===== config.mk =====
export PLATFORM = ihp-sg13g2
export DESIGN_NAME = ray_slice_sequencer_flat
export DESIGN_NICKNAME = d
export VERILOG_FILES = /design/src/rtl/ray_slice_sequencer_if.sv /design/src/rtl/ray_slice_sequencer.sv /design/src/flat_wrapper.sv
export SDC_FILE = /design/constraint.sdc
export NUM_CORES = 1
export LEC_CHECK = 0
export BUFFER_PORTS_ARGS = -buffer_cell sg13g2_buf_1
export CORE_MARGIN = 24
export CORE_UTILIZATION = 55
export DETAILED_ROUTE_END_ITERATION = 8
export MAX_ROUTING_LAYER = Metal4
export PLACE_DENSITY = 0.75
export SLEW_MARGIN = 20
export SYNTH_ARGS = -nofsm -noshare
export SYNTH_HDL_FRONTEND = slang
export SYNTH_SLANG_ARGS = --single-unit

===== constraint.sdc =====
create_clock -name clk -period 3.7 [get_ports clk]
set_clock_uncertainty 0.05 [all_clocks]
set_input_delay 0.74 -clock clk [delete_from_list [all_inputs] [get_ports clk]]
set_output_delay 0.74 -clock clk [all_outputs]
set_load 0.1 [all_outputs]

===== src/rtl/ray_slice_sequencer_if.sv =====
// Frame request and ray-stream bundle between the sequencer and the slice-angle/ray-caster stages.
// The master modport is the sequencer side.
interface ray_slice_sequencer_if;
   logic       frame_start;
   logic [8:0] player_angle;
   logic       frame_busy;
   logic       frame_done;
   logic       ray_valid;
   logic       ray_ready;
   logic [7:0] slice_index;
   logic [8:0] ray_angle_int;
   logic [2:0] ray_angle_frac;
   logic       last_slice;

   modport master (
      input  frame_start, player_angle, ray_ready,
      output frame_busy, frame_done, ray_valid, slice_index,
             ray_angle_int, ray_angle_frac, last_slice
   );

   modport slave (
      output frame_start, player_angle, ray_ready,
      input  frame_busy, frame_done, ray_valid, slice_index,
             ray_angle_int, ray_angle_frac, last_slice
   );
endinterface


===== src/rtl/ray_slice_sequencer.sv =====
// Per-frame ray sequencer: walks screen columns and emits one wrapped ray angle per column.
// Angles come from an accumulator kept in eighths of a degree, so no multiplier is needed.
module ray_slice_sequencer #(
   parameter int unsigned SLICES           = 160,
   parameter int unsigned HALF_FOV_EIGHTHS = 240,
   parameter int unsigned STEP_EIGHTHS     = 3
) (
   input  logic                  clk,
   input  logic                  reset,
   ray_slice_sequencer_if.master io_ray
);
   localparam int unsigned ACC_W     = 12;
   localparam int unsigned IDX_W     = 8;
   localparam int unsigned FULL_TURN = 2880;

   typedef enum logic [1:0] {S_IDLE, S_EMIT, S_DONE} state_t;

   state_t             r_state, w_state_nxt;
   logic [IDX_W-1:0]   r_slice, w_slice_nxt;
   logic [ACC_W-1:0]   r_acc, w_acc_nxt;
   logic               r_valid, w_valid_nxt;
   logic               r_last, w_last_nxt;
   logic               r_busy, w_busy_nxt;
   logic               r_done, w_done_nxt;

   logic [8:0]         w_heading;
   logic [ACC_W-1:0]   w_head8;
   logic [ACC_W-1:0]   w_start_acc;
   logic [ACC_W-1:0]   w_step_sum;
   logic [ACC_W-1:0]   w_step_acc;
   logic               w_xfer;

   // Start angle (heading - half FOV) and per-slice step, both wrapped into one turn
   always_comb begin
      w_heading   = (io_ray.player_angle < 9'd360) ? io_ray.player_angle
                                                   : io_ray.player_angle - 9'd360;
      w_head8     = {w_heading, 3'b000};
      w_start_acc = (w_head8 >= ACC_W'(HALF_FOV_EIGHTHS))
                  ? w_head8 - ACC_W'(HALF_FOV_EIGHTHS)
                  : w_head8 + ACC_W'(FULL_TURN - HALF_FOV_EIGHTHS);
      w_step_sum  = r_acc + ACC_W'(STEP_EIGHTHS);
      w_step_acc  = (w_step_sum >= ACC_W'(FULL_TURN)) ? w_step_sum - ACC_W'(FULL_TURN)
                                                      : w_step_sum;
      w_xfer      = r_valid & io_ray.ray_ready;
   end

   always_comb begin
      w_state_nxt = r_state;
      w_slice_nxt = r_slice;
      w_acc_nxt   = r_acc;
      w_valid_nxt = r_valid;
      w_last_nxt  = r_last;
      w_busy_nxt  = r_busy;
      w_done_nxt  = 1'b0;
      case (r_state)
         S_IDLE: begin
            if (io_ray.frame_start) begin
               w_state_nxt = S_EMIT;
               w_slice_nxt = '0;
               w_acc_nxt   = w_start_acc;
               w_valid_nxt = 1'b1;
               w_last_nxt  = (SLICES == 32'd1);
               w_busy_nxt  = 1'b1;
            end
         end
         S_EMIT: begin
            if (w_xfer) begin
               if (r_last) begin
                  w_state_nxt = S_DONE;
                  w_valid_nxt = 1'b0;
                  w_last_nxt  = 1'b0;
                  w_done_nxt  = 1'b1;
               end else begin
                  w_slice_nxt = r_slice + IDX_W'(1);
                  w_acc_nxt   = w_step_acc;
                  w_last_nxt  = (r_slice == IDX_W'(SLICES - 2));
               end
            end
         end
         S_DONE: begin
            w_state_nxt = S_IDLE;
            w_busy_nxt  = 1'b0;
         end
         default: begin
            w_state_nxt = S_IDLE;
            w_valid_nxt = 1'b0;
            w_last_nxt  = 1'b0;
            w_busy_nxt  = 1'b0;
         end
      endcase
   end

   always_ff @(posedge clk) begin
      if (reset) begin
         r_state <= S_IDLE;
         r_slice <= '0;
         r_acc   <= '0;
         r_valid <= 1'b0;
         r_last  <= 1'b0;
         r_busy  <= 1'b0;
         r_done  <= 1'b0;
      end else begin
         r_state <= w_state_nxt;
         r_slice <= w_slice_nxt;
         r_acc   <= w_acc_nxt;
         r_valid <= w_valid_nxt;
         r_last  <= w_last_nxt;
         r_busy  <= w_busy_nxt;
         r_done  <= w_done_nxt;
      end
   end

   assign io_ray.ray_valid      = r_valid;
   assign io_ray.slice_index    = r_slice;
   assign io_ray.ray_angle_int  = r_acc[ACC_W-1:3];
   assign io_ray.ray_angle_frac = r_acc[2:0];
   assign io_ray.last_slice     = r_last;
   assign io_ray.frame_busy     = r_busy;
   assign io_ray.frame_done     = r_done;
endmodule


===== src/flat_wrapper.sv =====
// flat-port wrapper written by rule: the top's interface ports become plain ports
module ray_slice_sequencer_flat 
#(
   parameter int unsigned SLICES           = 160,
   parameter int unsigned HALF_FOV_EIGHTHS = 240,
   parameter int unsigned STEP_EIGHTHS     = 3
)
  (clk, reset, io_ray_frame_start, io_ray_player_angle, io_ray_ray_ready, io_ray_frame_busy, io_ray_frame_done, io_ray_ray_valid, io_ray_slice_index, io_ray_ray_angle_int, io_ray_ray_angle_frac, io_ray_last_slice);
  ray_slice_sequencer_if io_ray_i ();
  input  logic clk;
  input  logic reset;
  input wire logic [$bits(io_ray_i.frame_start)-1:0] io_ray_frame_start;
  input wire logic [$bits(io_ray_i.player_angle)-1:0] io_ray_player_angle;
  input wire logic [$bits(io_ray_i.ray_ready)-1:0] io_ray_ray_ready;
  output wire logic [$bits(io_ray_i.frame_busy)-1:0] io_ray_frame_busy;
  output wire logic [$bits(io_ray_i.frame_done)-1:0] io_ray_frame_done;
  output wire logic [$bits(io_ray_i.ray_valid)-1:0] io_ray_ray_valid;
  output wire logic [$bits(io_ray_i.slice_index)-1:0] io_ray_slice_index;
  output wire logic [$bits(io_ray_i.ray_angle_int)-1:0] io_ray_ray_angle_int;
  output wire logic [$bits(io_ray_i.ray_angle_frac)-1:0] io_ray_ray_angle_frac;
  output wire logic [$bits(io_ray_i.last_slice)-1:0] io_ray_last_slice;
  assign io_ray_i.frame_start = io_ray_frame_start;
  assign io_ray_i.player_angle = io_ray_player_angle;
  assign io_ray_i.ray_ready = io_ray_ray_ready;
  assign io_ray_frame_busy = io_ray_i.frame_busy;
  assign io_ray_frame_done = io_ray_i.frame_done;
  assign io_ray_ray_valid = io_ray_i.ray_valid;
  assign io_ray_slice_index = io_ray_i.slice_index;
  assign io_ray_ray_angle_int = io_ray_i.ray_angle_int;
  assign io_ray_ray_angle_frac = io_ray_i.ray_angle_frac;
  assign io_ray_last_slice = io_ray_i.last_slice;
  ray_slice_sequencer #(.SLICES(SLICES), .HALF_FOV_EIGHTHS(HALF_FOV_EIGHTHS), .STEP_EIGHTHS(STEP_EIGHTHS)) u_core (.clk(clk), .reset(reset), .io_ray(io_ray_i));
endmodule

===== ihp-sg13g2_excerpts/config.mk =====
# From ihp-sg13g2/config.mk (excerpt)
# The design's config.mk overrides what is set with ?=.
export DONT_USE_CELLS += \
sg13g2_lgcp_1 \
sg13g2_sighold \
sg13g2_slgcp_1 \
sg13g2_dfrbp_2
export MIN_ROUTING_LAYER    ?= Metal2
export MAX_ROUTING_LAYER    ?= Metal5

===== ihp-sg13g2_excerpts/tech.lef =====
# From ihp-sg13g2/lef/sg13g2_tech.lef (excerpt)
LAYER Metal1
  TYPE ROUTING ;
  DIRECTION HORIZONTAL ;
  PITCH 0.42 ;
  WIDTH 0.16 ;
END Metal1
LAYER Metal2
  TYPE ROUTING ;
  DIRECTION VERTICAL ;
  PITCH 0.48 ;
  WIDTH 0.20 ;
END Metal2
LAYER Metal3
  TYPE ROUTING ;
  DIRECTION HORIZONTAL ;
  PITCH 0.42 ;
  WIDTH 0.20 ;
END Metal3
LAYER Metal4
  TYPE ROUTING ;
  DIRECTION VERTICAL ;
  PITCH 0.48 ;
  WIDTH 0.20 ;
END Metal4
LAYER Metal5
  TYPE ROUTING ;
  DIRECTION HORIZONTAL ;
  PITCH 0.42 ;
  WIDTH 0.20 ;
END Metal5
# From ihp-sg13g2/lef/sg13g2_stdcell.lef (excerpt)
SITE CoreSite
  CLASS CORE ;
  SIZE 0.48 BY 3.78 ;
END CoreSite

===== ihp-sg13g2_excerpts/setRC.tcl =====
# From ihp-sg13g2/setRC.tcl (excerpt)
# kohm/um and pF/um, for estimates until the routed wires are extracted.
set_layer_rc -layer Metal2 -resistance 2.53519E-03 -capacitance 1.69121E-04
set_layer_rc -layer Metal3 -resistance 1.54329E-03 -capacitance 1.82832E-04
set_layer_rc -layer Metal4 -resistance 6.31424E-04 -capacitance 1.66454E-04
set_layer_rc -layer Metal5 -resistance 6.84051E-04 -capacitance 8.57431E-05
set_wire_rc -signal -resistance 2.07259E-03 -capacitance 1.73072E-04
set_wire_rc -clock -resistance 2.48603E-03 -capacitance 1.44812E-04

===== ihp-sg13g2_excerpts/cells.lib =====
/* An excerpt, not the whole library; the values are those that the flow read. Cells: for some kinds
   of gate, the type with the most instances after synthesis of run 1. It also covers part of the
   worst setup path after synthesis of run 1. Some of that path's arcs have their delay table, with
   only the index points near the path's slews and loads. Of an arc's conditions, only those that
   set its delay on the path are kept. Further tables are examples, with their first few index
   points only. Other cells, attributes and tables are omitted. */
/* ihp-sg13g2/lib/sg13g2_stdcell_typ_1p20V_25C.lib */
library (sg13g2_stdcell_typ_1p20V_25C) {
  delay_model : table_lookup;
  capacitive_load_unit (1,pf);
  leakage_power_unit : "1pW";
  time_unit : "1ns";
  voltage_unit : "1V";
  input_threshold_pct_fall : 50;
  input_threshold_pct_rise : 50;
  nom_temperature : 25;
  nom_voltage : 1.2;
  output_threshold_pct_fall : 50;
  output_threshold_pct_rise : 50;
  slew_lower_threshold_pct_fall : 20;
  slew_lower_threshold_pct_rise : 20;
  slew_upper_threshold_pct_fall : 80;
  slew_upper_threshold_pct_rise : 80;
  operating_conditions (sg13g2_stdcell_typ_1p20V_25C) {
    process : 1;
    temperature : 25;
    voltage : 1.2;
  }
  lu_table_template (TIMING_DELAY_7x7ds1) {
    variable_1 : input_net_transition;
    variable_2 : total_output_net_capacitance;
  }
  power_lut_template (passive_POWER_7x1ds1) {
    variable_1 : input_transition_time;
  }
  cell (sg13g2_a21oi_1) {
    area : 9.072;
    cell_leakage_power : 114.477;
    pin (Y) {
      direction : "output";
      function : "!((A1*A2)+B1)";
      max_capacitance : 0.3;
    }
    pin (A1) {
      direction : "input";
      capacitance : 0.00301392;
    }
    pin (A2) {
      direction : "input";
      capacitance : 0.00304949;
    }
    pin (B1) {
      direction : "input";
      capacitance : 0.00287829;
    }
  }
  cell (sg13g2_and3_1) {
    area : 12.7008;
    pin (X) {
      direction : "output";
      function : "(A*B*C)";
      max_capacitance : 0.3;
      timing () {
        related_pin : "C";
        timing_sense : positive_unate;
        timing_type : combinational;
        cell_rise (TIMING_DELAY_7x7ds1) {
          index_1 ("0.0186, 0.0966, 0.174, 0.3294");
          index_2 ("0.001, 0.0234, 0.039");
          values ( \
            "0.102966, 0.178324, 0.22243", \
            "0.132, 0.208011, 0.252019", \
            "0.152779, 0.230248, 0.274508", \
            "0.18448, 0.264937, 0.309197" \
          );
        }
      }
    }
    pin (A) {
      direction : "input";
      capacitance : 0.00253572;
    }
    pin (B) {
      direction : "input";
      capacitance : 0.00251441;
    }
    pin (C) {
      direction : "input";
      capacitance : 0.00252248;
    }
  }
  cell (sg13g2_buf_4) {
    area : 14.5152;
    pin (X) {
      direction : "output";
      function : "A";
      max_capacitance : 1.2;
      timing () {
        related_pin : "A";
        timing_sense : positive_unate;
        timing_type : combinational;
        cell_rise (TIMING_DELAY_7x7ds1) {
          index_1 ("0.0186, 0.0966");
          index_2 ("0.001, 0.0936, 0.156");
          values ( \
            "0.0708627, 0.146472, 0.190494", \
            "0.112562, 0.189354, 0.233147" \
          );
        }
      }
    }
    pin (A) {
      direction : "input";
      capacitance : 0.00370215;
    }
  }
  cell (sg13g2_dfrbpq_1) {
    area : 48.9888;
    cell_leakage_power : 510.516;
    pin (Q) {
      direction : "output";
      function : "IQ";
      max_capacitance : 0.3;
    }
    pin (CLK) {
      direction : "input";
      capacitance : 0.00276968;
      internal_power () {
        rise_power (passive_POWER_7x1ds1) {
          index_1 ("0.0186, 0.0966");
          values ( \
            "0.0110468, 0.0106605" \
          );
        }
      }
    }
    pin (D) {
      direction : "input";
      capacitance : 0.00141962;
    }
    pin (RESET_B) {
      direction : "input";
      capacitance : 0.00508666;
    }
    ff (IQ,IQN) {
      clear : "RESET_B'";
      clocked_on : "CLK";
      next_state : "D";
    }
  }
  cell (sg13g2_nand2_1) {
    area : 7.2576;
    cell_leakage_power : 81.2456;
    pin (Y) {
      direction : "output";
      function : "!(A*B)";
      max_capacitance : 0.3;
    }
    pin (A) {
      direction : "input";
      capacitance : 0.00288593;
    }
    pin (B) {
      direction : "input";
      capacitance : 0.00297812;
    }
  }
  cell (sg13g2_nand3b_1) {
    area : 12.7008;
    pin (Y) {
      direction : "output";
      function : "!(!A_N*B*C)";
      max_capacitance : 0.3;
      timing () {
        related_pin : "B";
        timing_sense : negative_unate;
        timing_type : combinational;
        cell_fall (TIMING_DELAY_7x7ds1) {
          index_1 ("0.0186, 0.0966");
          index_2 ("0.001, 0.0234");
          values ( \
            "0.0562315, 0.19242", \
            "0.0810279, 0.225939" \
          );
        }
      }
    }
    pin (A_N) {
      direction : "input";
      capacitance : 0.00222256;
    }
    pin (B) {
      direction : "input";
      capacitance : 0.00297309;
    }
    pin (C) {
      direction : "input";
      capacitance : 0.00298984;
    }
  }
  cell (sg13g2_nand4_1) {
    area : 10.8864;
    pin (Y) {
      direction : "output";
      function : "!(A*B*C*D)";
      max_capacitance : 0.3;
      timing () {
        related_pin : "D";
        timing_sense : negative_unate;
        timing_type : combinational;
        cell_fall (TIMING_DELAY_7x7ds1) {
          index_1 ("0.0186, 0.0966, 0.174");
          index_2 ("0.001, 0.0234");
          values ( \
            "0.0829563, 0.26089", \
            "0.108794, 0.289985", \
            "0.1265, 0.313436" \
          );
        }
      }
    }
    pin (A) {
      direction : "input";
      capacitance : 0.00287103;
    }
    pin (B) {
      direction : "input";
      capacitance : 0.00301034;
    }
    pin (C) {
      direction : "input";
      capacitance : 0.00302907;
    }
    pin (D) {
      direction : "input";
      capacitance : 0.00299934;
    }
  }
  cell (sg13g2_nor2_1) {
    area : 7.2576;
    cell_leakage_power : 82.9235;
    pin (Y) {
      direction : "output";
      function : "!(A+B)";
      max_capacitance : 0.3;
      timing () {
        related_pin : "B";
        timing_sense : negative_unate;
        timing_type : combinational;
        cell_rise (TIMING_DELAY_7x7ds1) {
          index_1 ("0.0186, 0.0966, 0.174");
          index_2 ("0.001, 0.0234");
          values ( \
            "0.0354437, 0.167884", \
            "0.0583183, 0.203188", \
            "0.0706742, 0.236449" \
          );
        }
      }
    }
    pin (A) {
      direction : "input";
      capacitance : 0.00304068;
    }
    pin (B) {
      direction : "input";
      capacitance : 0.00291906;
    }
  }
  cell (sg13g2_o21ai_1) {
    area : 9.072;
    cell_leakage_power : 126.64;
    pin (Y) {
      direction : "output";
      function : "!((A1+A2)*B1)";
      max_capacitance : 0.3;
      timing () {
        related_pin : "A2";
        timing_sense : negative_unate;
        timing_type : combinational;
        cell_rise (TIMING_DELAY_7x7ds1) {
          index_1 ("0.0966, 0.174");
          index_2 ("0.001, 0.0234");
          values ( \
            "0.0878974, 0.251992", \
            "0.108542, 0.286795" \
          );
        }
      }
    }
    pin (A1) {
      direction : "input";
      capacitance : 0.00337155;
    }
    pin (A2) {
      direction : "input";
      capacitance : 0.0033406;
    }
    pin (B1) {
      direction : "input";
      capacitance : 0.00320963;
    }
  }
  cell (sg13g2_xnor2_1) {
    area : 14.5152;
    pin (Y) {
      direction : "output";
      function : "!(A^B)";
      max_capacitance : 0.3;
      timing () {
        related_pin : "B";
        timing_sense : positive_unate;
        timing_type : combinational;
        when : "A";
        cell_fall (TIMING_DELAY_7x7ds1) {
          index_1 ("0.0186, 0.0966, 0.174");
          index_2 ("0.001, 0.0234");
          values ( \
            "0.0719399, 0.16319", \
            "0.103958, 0.197621", \
            "0.124748, 0.219568" \
          );
        }
      }
    }
    pin (A) {
      direction : "input";
      capacitance : 0.00562179;
    }
    pin (B) {
      direction : "input";
      capacitance : 0.00508831;
    }
  }
}

# Cells and area after synthesis of run 1, for the excerpt's cell types
synth_cell_usage:
  columns: ["cell", "n", "area_um2"]
  rows:
  - ["nor2_1", 34, 246.8]
  - ["o21ai_1", 32, 290.3]
  - ["dfrbpq_1", 26, 1273.7]
  - ["a21oi_1", 25, 226.8]
  - ["nand2_1", 24, 174.2]
  - ["xnor2_1", 5, 72.6]
  - ["nand4_1", 5, 54.4]
  - ["and3_1", 4, 50.8]
  - ["buf_4", 1, 14.5]
  - ["nand3b_1", 1, 12.7]
  - ["types not in the excerpt (20)", 129, 1300.7]
  - ["total", 286, 3717.5]

# Slew, load and delay along the worst setup path after synthesis of run 1
# No wires, ideal clock.
synth_path_start:
  path_type: "input to register"
  port_arrival_ns: 0.7400
synth_arcs:
  columns: ["cell", "pins", "edges", "input_transition_ns", "fanout", "load_pF", "cell_delay_ns", "t_out_ns"]
  rows:
  - ["nand3b_1", "B->Y", "rise->fall", 0.0000, 4, 0.0115, 0.1134, 0.8534]
  - ["o21ai_1", "A2->Y", "fall->rise", 0.1622, 3, 0.0088, 0.1666, 1.0201]
  - ["and3_1", "C->X", "rise->rise", 0.1398, 1, 0.0039, 0.1534, 1.1735]
  - ["buf_4", "A->X", "rise->rise", 0.0483, 8, 0.0267, 0.1079, 1.2813]
  - ["nand4_1", "D->Y", "rise->fall", 0.0446, 1, 0.0051, 0.1241, 1.4054]
  - ["xnor2_1", "B->Y", "fall->fall", 0.1586, 1, 0.0028, 0.1284, 1.5338]
  - ["nor2_1", "B->Y", "fall->rise", 0.0443, 1, 0.0014, 0.0455, 1.5793]
synth_path_end:
  t_arrival_ns: 1.5793
  required_ns: 3.5264
  setup_slack_ns: 1.9471

==> results of run 1 <==
-- layout by cell type (no fill, tap or decap), types with 6 or more instances in the layout --
master,synthesis,routed
nand2_1,24,24
and2_1,9,9
nand3_1,17,17
tiehi,1,26
dfrbpq_1,26,26
o21ai_1,32,32
nor3_1,13,13
nand2b_1,6,6
mux2_1,6,6
nor2_1,34,34
a21oi_1,25,25
a221oi_1,7,7
a21o_1,9,9
buf_1,9,50
inv_1,15,17
-- routing by layer --
metal / global-route usage, % / up-vias
Metal5: - / -
Metal4: 0.1600 / 0
Metal3: 10.14 / 57
Metal2: 15.52 / 985
Metal1: - / 1138
-- cell type report --
class / instances / area, um^2
multi-input combinational: 230 / 2239
sequential: 26 / 1274
clock buffer: 5 / 72.58
clock inverter: 2 / 10.89
timing repair buffer: 50 / 362.9
inverter: 15 / 81.65
tie: 26 / 188.7
fill: 363 / 2286
-- flip-flops by register name, indices dropped and copies added, names as in the netlist --
signal,flops
u_core.io_ray.slice_index,8
u_core.r_acc,12
u_core.io_ray.ray_valid,1
u_core.r_state,2
u_core.io_ray.frame_busy,1
u_core.io_ray.last_slice,1
u_core.io_ray.frame_done,1
-- path summary, 6_finish.rpt --
path | to | start | cells past startpoint | slack [ns]
worst max-delay path | u_core.r_acc[8]$_SDFFE_PP0P_ | io_ray_ray_ready | 8 | 1.81
worst min-delay path | u_core.io_ray.frame_busy$_SDFFE_PP0P_ | u_core.io_ray.frame_busy$_SDFFE_PP0P_ | 2 | 0.26
worst min register to register | u_core.io_ray.frame_busy$_SDFFE_PP0P_ | u_core.io_ray.frame_busy$_SDFFE_PP0P_ | 2 | 0.26
worst max register to register | u_core.r_acc[7]$_SDFFE_PP0P_ | u_core.r_acc[0]$_SDFFE_PP0P_ | 7 | 2.09
-- through the flow --
| step | worst slack, ns | util [%] | total power [mW] | std cells |
|---|---|---|---|---|
| floorplan | 1.947 | - | 0.5152 | 311 |
| global placement | 1.663 | 63.63 | 0.5441 | 347 |
| detailed placement | 1.627 | 63.63 | 0.5451 | 347 |
| CTS | 1.825 | 64.91 | 0.6573 | 354 |
| global route | 1.703 | 64.91 | 0.6819 | 354 |
| finish | 1.807 | 64.91 | 0.6530 | 354 |
-- worst reg2reg max path: stages, from the launching register on --
cell	delay, ns
dfrbpq_1	0.22
o21ai_1	0.32
buf_1	0.21
or2_1	0.14
mux2_1	0.18
mux2_1	0.15
a21oi_1	0.07
or3_1	0.15
-- logic make-up (layout without fill, tap and decap cells) --
family / Yosys count / count (layout) / share of synthesized area, %
AO/OA/AOI/OAI: 78 / 78 / 21.18
AND/OR/NAND/NOR: 136 / 136 / 32.21
flip-flops: 26 / 26 / 34.26
multiplexers: 6 / 6 / 2.928
other: 1 / 26 / 0.1952
XOR/XNOR: 10 / 10 / 3.905
buffers and inverters: 29 / 72 / 5.320
-- power by group through the flow --
stage,sequential (mW),combinational [mW],clock (mW)
2_1_floorplan,0.447,0.0683,0
3_3_place_gp,0.411,0.134,0
3_5_place_dp,0.411,0.134,0
4_1_cts,0.405,0.135,0.117
5_1_grt,0.407,0.148,0.127
6_report,0.405,0.135,0.112
==> results by group, run 1 <==
Cells and area
  • Ant diodes: 0
  • Area grow syn2layout: 13.76%
  • Share of cells above drive strength 1: around 1.7%
  • # nets final: 367
  • Post-route design area: roughly 4200 um^2

Power and ir drop
  • Comb power frac: approximately a fifth
  • Leakage: ~150 nW
  • PwrDens: 154.4 nW/um^2
  • Clock network fraction of total power: approximately 17%
  • Total net switching power: between 150 and 200 uW
  • Sequential power share: between 60% and 70%
  • Peak supply drop: about 6.6 mV
  • Pint: 482.0 uW
  • Switching Fraction: roughly a quarter

Floorplanning
  • Core ar.: 6516 um^2
  • Std cell rows: 21
  • # Taps: 0
  • Die Span X: 130.2 um
  • Die area: around 17000 um^2
  • Ports: 37
  • Die Span Y: approximately 130 um
  • Initial Utilization: between 50% and 60%

Place
  • Dpl cell area: slightly above 4000 um^2
  • Number of port buffers: 36
  • GP Congestion: a little over 0.6
  • DPL Wire Length: a little over 6000 um

STA
  • RSZ-0062 raised after global routing: false
  • Fin crit period: approximately 1.9 ns
  • Setup violations, final: 0
  • Final setup TNS: 0 ns
  • Worst hold margin: about 0.26 ns
  • Fin. Hold Viols: 0
  • Slew HR: between 80% and 90%
  • Final Cycle Share: 51.17%
  • Worst Max-Slew Pin Slew: between 0.4 and 0.5 ns
  • Max-fanout violation count: 0
  • Max-slew violations: 0
  • Max Fclk: ~530 MHz

Detailed routing
  • DR WL/cell: approximately 22 um
  • Routed Antenna Nets: 0
  • Metal3 wire length: ~3500 um
  • Via count: approximately 2200
  • Iteration-0 DRC Markers: 137
  • DRC violations left: 0
  • Top sig layer: Metal4
  • DR WL Metal4: between 300 and 400 um
  • WL Metal2: between 3000 and 4000 um
  • Vias per inst: just over 6
  • Routed WL: between 7000 and 8000 um
  • Drt first pass iters: 4

Logic synthesis
  • Cell count after synthesis: 286
  • Syn. warnings: 1
  • Most frequent cells after synthesis: nor2_1, o21ai_1, dfrbpq_1, a21oi_1, nand2_1
  • Cell with the most instances after synthesis: nor2_1
  • Synthesized cell area: roughly 3700 um^2
  • Yosys top cell by area: dfrbpq_1
  • Top-area cell type share of the netlist area: between 30% and 40%
  • Synth area leaders: dfrbpq_1, o21ai_1, nor2_1, a21oi_1, nand2_1
  • Main synth FF type: dfrbpq_1
  • Sequential-to-total area share from yosys stat: 34.26%
  • Synthesized flop and latch total: 26
  • Unique masters post-synth: 30
  • Avg Cell Area, Syn: 13.00 um^2

Global route
  • Initial antenna violation count: 0
  • Wire length of the first global-routing pass: 12850 um
  • Vias in the first global route: between 2000 and 2500
  • GR Overflow Total: 0
  • Total track usage: slightly below 9%
  • Largest net degree at the start of global routing: 9

Hold path
  • Worst hold path class: register to register

Worst setup path
  • Startpoint types: input pin
  • Crit path arrival time: around 1.9 ns
  • Critical-path maximum fanout: 8
  • Worst Setup End Kind: register
  • Crit path buffers/inverters: 2
  • Critical Path RT: roughly 3.7 ns
  • Setup CP Type: input pin to register
  • Slowest cell on crit path: nand2_1
  • Slowest cell delay on critical path: roughly 0.2 ns
  • Crit path cell chain: buf_1 > nand3b_1 > o21ai_1 > nand2_1 > buf_1 > nor4_1 > nor3_1 > nor4_1
  • CP top delay family: simple AND/OR/NAND/NOR gates

Clock network
  • Root buf cell: buf_4
  • CTS Buf Count: 5
  • CTS resizes: 0
  • Setup Buffers After CTS: 0
  • H-tree depth: 2
  • Clock Pin Slew Worst Setup and Hold Paths: about 0.050 ns
  • CTS tree: done
  • Hold-fix buffers at CTS: 0
  • Clk sinks: 26
  • CTS max path bufs: 2
  • Clock latency on the worst-skew pair: 0.20 ns

Run status
  • Status: completed

Job
  • Max-Cap Viols: 0
(Power assumes the default switching activity.)
==> run 2, diff against run 1 <==
CORE_UTILIZATION = 52   (was 55)
clock period = 1.6 ns   (was 3.7 ns; I/O delays follow)
==> results by group, run 2 (synthesis gave the netlist of run 1 again) <==
Run status
  • Status: completed

Place
  • DPL Wire Length: roughly 6500 um
  • Number of port buffers: 36
  • Dpl cell area: between 4000 and 5000 um^2
  • GP Congestion: 0.6477
  • Placed instance count: around 350

Worst setup path
  • Crit path arrival time: 1.42 ns
  • Critical-path maximum fanout: 6
  • Worst Setup End Kind: register
  • Startpoint types: register
  • Setup CP Type: register to register
  • Critical Path RT: ~1.6 ns

Detailed routing
  • Vias per inst: 6.209
  • Metal3 wire length: 3402 um
  • DR WL/cell: roughly 22 um
  • WL Metal2: 3949 um
  • Routed Antenna Nets: 0
  • Iteration-0 DRC Markers: 136
  • Via count: between 2000 and 2500
  • Drt first pass iters: 4
  • DR WL Metal4: roughly 510 um
  • Routed WL: slightly below 8000 um
  • DRC violations left: 0

STA
  • Fin. Hold Viols: 0
  • Final Cycle Share: between 80% and 90%
  • Max Fclk: around 710 MHz
  • Fin crit period: 1.400 ns
  • Setup violations, final: 0
  • Worst hold margin: between 0.2 and 0.3 ns
  • RSZ-0062 raised after global routing: false
  • Slew HR: between 80 and 90%
  • Max-slew violations: 0
  • Worst Max-Slew Pin Slew: about 0.43 ns
  • Final setup TNS: 0 ns
  • Max-fanout violation count: 0

Cells and area
  • # nets final: 372
  • Share of cells above drive strength 1: under 10%
  • Most frequent cells in the layout: buf_1, nor2_1, o21ai_1
  • Final Util: between 60% and 70%
  • Fin cells: about 360
  • Largest register FFs: 12
  • Most common cell after layout, fill and taps aside: buf_1
  • Ant diodes: 0
  • Post-route design area: between 4000 and 5000 um^2
  • Fill cells: between 300 and 400
  • Register name with the most flops: u_core.r_acc
  • Area grow syn2layout: 14.93%

Floorplanning
  • Std cell rows: 21
  • Die area: 17570 um^2
  • Ports: 37
  • # Taps: 0
  • Initial Utilization: 55.44%
  • Core ar.: 6706 um^2
  • Die Span X: about 130 um
  • Die Span Y: approximately 130 um

Clock network
  • CTS max path bufs: 2
  • H-tree depth: 2
  • CTS Buf Count: 5
  • Hold-fix buffers at CTS: 0
  • CTS resizes: 0
  • Setup Buffers After CTS: 0
  • CTS tree: done
  • Root buf cell: buf_4
  • Clock latency on the worst-skew pair: approximately 0.19 ns
  • Clock Pin Slew Worst Setup and Hold Paths: about 0.05 ns
  • Clk sinks: 26

Power and ir drop
  • Total net switching power: 398.5 uW
  • Comb power frac: between 20% and 30%
  • Switching Fraction: a little over a quarter
  • Pint: 1.118 mW
  • Peak supply drop: roughly 2.4 mV
  • Clock network fraction of total power: between 10% and 20%
  • PwrDens: about 350 nW/um^2
  • Sequential power share: between 60% and 70%
  • Leakage: between 150 and 200 nW

Job
  • Max-Cap Viols: 0

Global route
  • Largest net degree at the start of global routing: 9
  • Initial antenna violation count: 0
  • Total track usage: just under 9%
  • Wire length of the first global-routing pass: between 10000 and 15000 um
  • GR Overflow Total: 0
  • Vias in the first global route: 2186

Hold path
  • Worst hold path class: register to register
run 2: cell types whose count changed in the layout (fill, tap and decap cells not counted):
cell   delta
buf_1     +1
buf_2     +4
run 2: metal layers:
metal / global-route usage, % / up-vias / part of all wire [%]
Metal5: - / - / 0
Metal4: 0.3672 / 0 / 6.5
Metal3: 9.746 / 86 / 43
Metal2: 15.71 / 989 / 50
Metal1: - / 1154 / -
run 2: power groups by stage:
stage	Clock, mW	Sequential [mW]	Combinational [mW]
floorplan	0	1.03	0.158
global placement	0	0.950	0.313
detailed placement	0	0.951	0.314
CTS	0.268	0.938	0.315
global route	0.297	0.942	0.345
finish	0.260	0.939	0.317
run 2: worst paths after layout:
kind	slack (ns)	startpoint	end	cells after the start
worst max register to register	0.20	u_core.r_acc[0]$_SDFFE_PP0P_	u_core.r_acc[10]$_SDFFE_PP0P_	8
worst min-delay path	0.27	u_core.io_ray.frame_busy$_SDFFE_PP0P_	u_core.io_ray.frame_busy$_SDFFE_PP0P_	2
worst min register to register	0.27	u_core.io_ray.frame_busy$_SDFFE_PP0P_	u_core.io_ray.frame_busy$_SDFFE_PP0P_	2
worst max-delay path	0.20	u_core.r_acc[0]$_SDFFE_PP0P_	u_core.r_acc[10]$_SDFFE_PP0P_	8
run 2: final cells by class:
type	instances	area, um^2	area share, %
Clock buffer	5	72.58	1.699
Clock inverter	2	10.89	0.2548
Inverter	15	81.65	1.911
Multi-Input combinational cell	230	2239	52.40
Sequential cell	26	1274	29.81
Tie cell	26	188.7	4.416
Timing Repair Buffer	55	406.4	9.512
run 2: worst max-delay path, cell delays in order, from the launching register on:
cell and delay (ns):
dfrbpq_1 0.22, o21ai_1 0.18, buf_1 0.19, buf_1 0.17, or3_1 0.12, nand4_1 0.11, o21ai_1 0.07, a22oi_1 0.08
a21oi_1 0.09
run 2: per-stage QoR:
step | setup slack (ns) | power [mW]
6_report | 0.2003 | 1.516
5_1_grt | 0.08198 | 1.584
4_1_cts | 0.2063 | 1.522
3_5_place_dp | 0.08204 | 1.265
3_3_place_gp | 0.1176 | 1.263
2_1_floorplan | 0.002158 | 1.191
==> run 3, diff against run 2 <==
CORE_UTILIZATION = 55   (was 52)
clock period = 1.3 ns   (was 1.6 ns; I/O delays follow)
==> results by group, run 3 (synthesis gave the netlist of run 1 again) <==
Worst setup path
  • Crit path cell chain: o21ai_1 > buf_2 > or2_1 > mux2_1 > mux2_1 > a21oi_1 > or3_1
  • Crit path to: u_core.r_acc[7]$_SDFFE_PP0P_
  • Startpoint of the worst setup timing path: u_core.r_acc[0]$_SDFFE_PP0P_
  • Critical-path maximum fanout: 5
  • Worst Setup End Kind: register
  • Worst reg-to-reg setup slack: between 0.02 and 0.03 ns
  • Crit path arrival time: 1.30 ns
  • Reg-to-Reg Start: u_core.r_acc[0]$_SDFFE_PP0P_
  • R2R Path End: u_core.r_acc[7]$_SDFFE_PP0P_
  • CP top delay family: multiplexers
  • WP depth: 7
  • Depth of the most critical reg-to-reg path: 7
  • Crit path buffers/inverters: 1
  • Slowest cell delay on critical path: 0.20 ns
  • Startpoint types: register
  • Critical Path RT: 1.33 ns
  • Most frequent CP cell: mux2_1
  • Slowest cell on crit path: dfrbpq_2
  • Setup CP Type: register to register

Clock network
  • Hold-fix buffers at CTS: 0
  • Root buf cell: buf_4
  • Clock latency on the worst-skew pair: roughly 0.20 ns
  • CTS max path bufs: 2
  • Clk sinks: 26
  • CTS tree: done
  • Clock Pin Slew Worst Setup and Hold Paths: around 0.05 ns
  • H-tree depth: 2
  • CTS Buf Count: 5

Power and ir drop
  • Leakage: 127.6 nW
  • PwrDens: 407.4 nW/um^2
  • Peak supply drop: 3.800 mV

Detailed routing
  • DR WL/cell: just over 20 um
  • Routed WL: just over 8000 um
  • DRC violations left: 0
  • Iteration-0 DRC Markers: 238
  • Drt first pass iters: 5
  • Routed Antenna Nets: 0
  • Vias per inst: between 5 and 6
  • Via count: 2342

STA
  • Final Cycle Share: roughly 100%
  • Fin crit period: about 1.3 ns
  • RSZ-0062 raised after global routing: true
  • Worst Max-Slew Pin Slew: about 0.43 ns
  • Max-fanout violation count: 0
  • Fin. Hold Viols: 0
  • Slew HR: 82.83%
  • Max Fclk: approximately 790 MHz
  • Max-slew violations: 0
  • Setup violations, final: 0
  • Worst hold margin: ~0.23 ns

Floorplanning
  • Die area: between 15000 and 20000 um^2
  • Core ar.: between 6000 and 7000 um^2
  • Ports: 37
  • Die Span Y: roughly 130 um
  • Die Span X: ~130 um
  • # Taps: 0
  • Initial Utilization: around 57%
  • Std cell rows: 21

Cells and area
  • Final Util: between 70% and 80%
  • Register name with the most flops: u_core.r_acc
  • Area grow syn2layout: 28.40%
  • # nets final: approximately 420
  • Largest register FFs: 12
  • Most frequent cells in the layout: buf_1, nor2_1, o21ai_1
  • Ant diodes: 0
  • Share of cells above drive strength 1: approximately 14%
  • Fill cells: between 300 and 400
  • Most common cell after layout, fill and taps aside: buf_1

Global route
  • GR Overflow Total: 0
  • Initial antenna violation count: 0
  • Largest net degree at the start of global routing: 9
  • Wire length of the first global-routing pass: ~14000 um
  • Total track usage: around a tenth
  • Vias in the first global route: about 2300

Hold path
  • Worst hold path class: input pin to register
  • Hold depth: 2

Job
  • Max-Cap Viols: 0

Run status
  • Status: completed

Place
  • Number of port buffers: 36
  • DPL Wire Length: ~6800 um
  • GP Congestion: between 0.6 and 0.7
## run 3: metal layers
metal	routed length, um	up-vias	part of all wire [%]	GRT usage, %
Metal4	348	0	4.2	0.05332
Metal5	0	-	0	-
Metal2	4300	1013	52	17.76
Metal1	-	1244	-	-
Metal3	3605	85	44	10.10
## run 3: power by group
part           switching, mW  internal [mW]
Clock                  0.188          0.156
Sequential            0.0263           1.13
Combinational          0.305          0.140
Total                  0.519           1.43
## run 3: worst reg2reg max path, delay by kind of cell (launching register included)
family                 cells  stage delay (ns)
DFF                        1             0.20
buffers and inverters      1             0.12
and+or+nand+nor            2             0.27
AOI/OAI and AO/OA          2             0.17
muxes                      2             0.33
## run 3: cell type report
type | instances | area, um^2 | share of cell area [%]
clock buffers | 6 | 79.83 | 1.672
clock inverters | 2 | 10.89 | 0.2280
inverters | 15 | 81.65 | 1.710
multi-input cells | 230 | 2283 | 47.81
flip-flops and latches | 26 | 1299 | 27.21
tie cells | 26 | 188.7 | 3.953
repair buffers | 104 | 831.0 | 17.41
## run 3: how the worst min path moves through the flow
stage | end | slack [ns] | start
after detailed placement | u_core.io_ray.frame_busy$_SDFFE_PP0P_ | 0.26 | u_core.io_ray.frame_busy$_SDFFE_PP0P_
after global routing | u_core.io_ray.last_slice$_SDFFE_PP0P_ | 0.24 | reset
after global placement | u_core.io_ray.frame_busy$_SDFFE_PP0P_ | 0.25 | u_core.io_ray.frame_busy$_SDFFE_PP0P_
final | u_core.io_ray.last_slice$_SDFFE_PP0P_ | 0.23 | reset
after floorplan | u_core.r_state[0]$_SDFFE_PP0P_ | 0.27 | u_core.r_state[1]$_SDFFE_PP0P_
after CTS | u_core.io_ray.last_slice$_SDFFE_PP0P_ | 0.23 | reset
## run 3: stage by stage
step | std cells | power, mW | setup WS (ns) | setup TNS, ns | cell area [um^2]
2_1_floorplan | 311 | 1.482 | -0.09370 | -0.5459 | 3963
3_3_place_gp | 395 | 1.601 | -0.04333 | -0.1178 | 4578
3_5_place_dp | 395 | 1.605 | -0.05372 | -0.2771 | 4578
4_1_cts | 403 | 1.942 | 0.003908 | 0 | 4668
5_1_grt | 409 | 2.025 | -0.04293 | -0.08622 | 4774
6_report | 409 | 1.945 | 0.02725 | 0 | 4774
## run 3: repair_timing
action,in CTS,in global routing
setup buffers,0,6
setup endpoints to repair,0,14
resized for setup,0,13
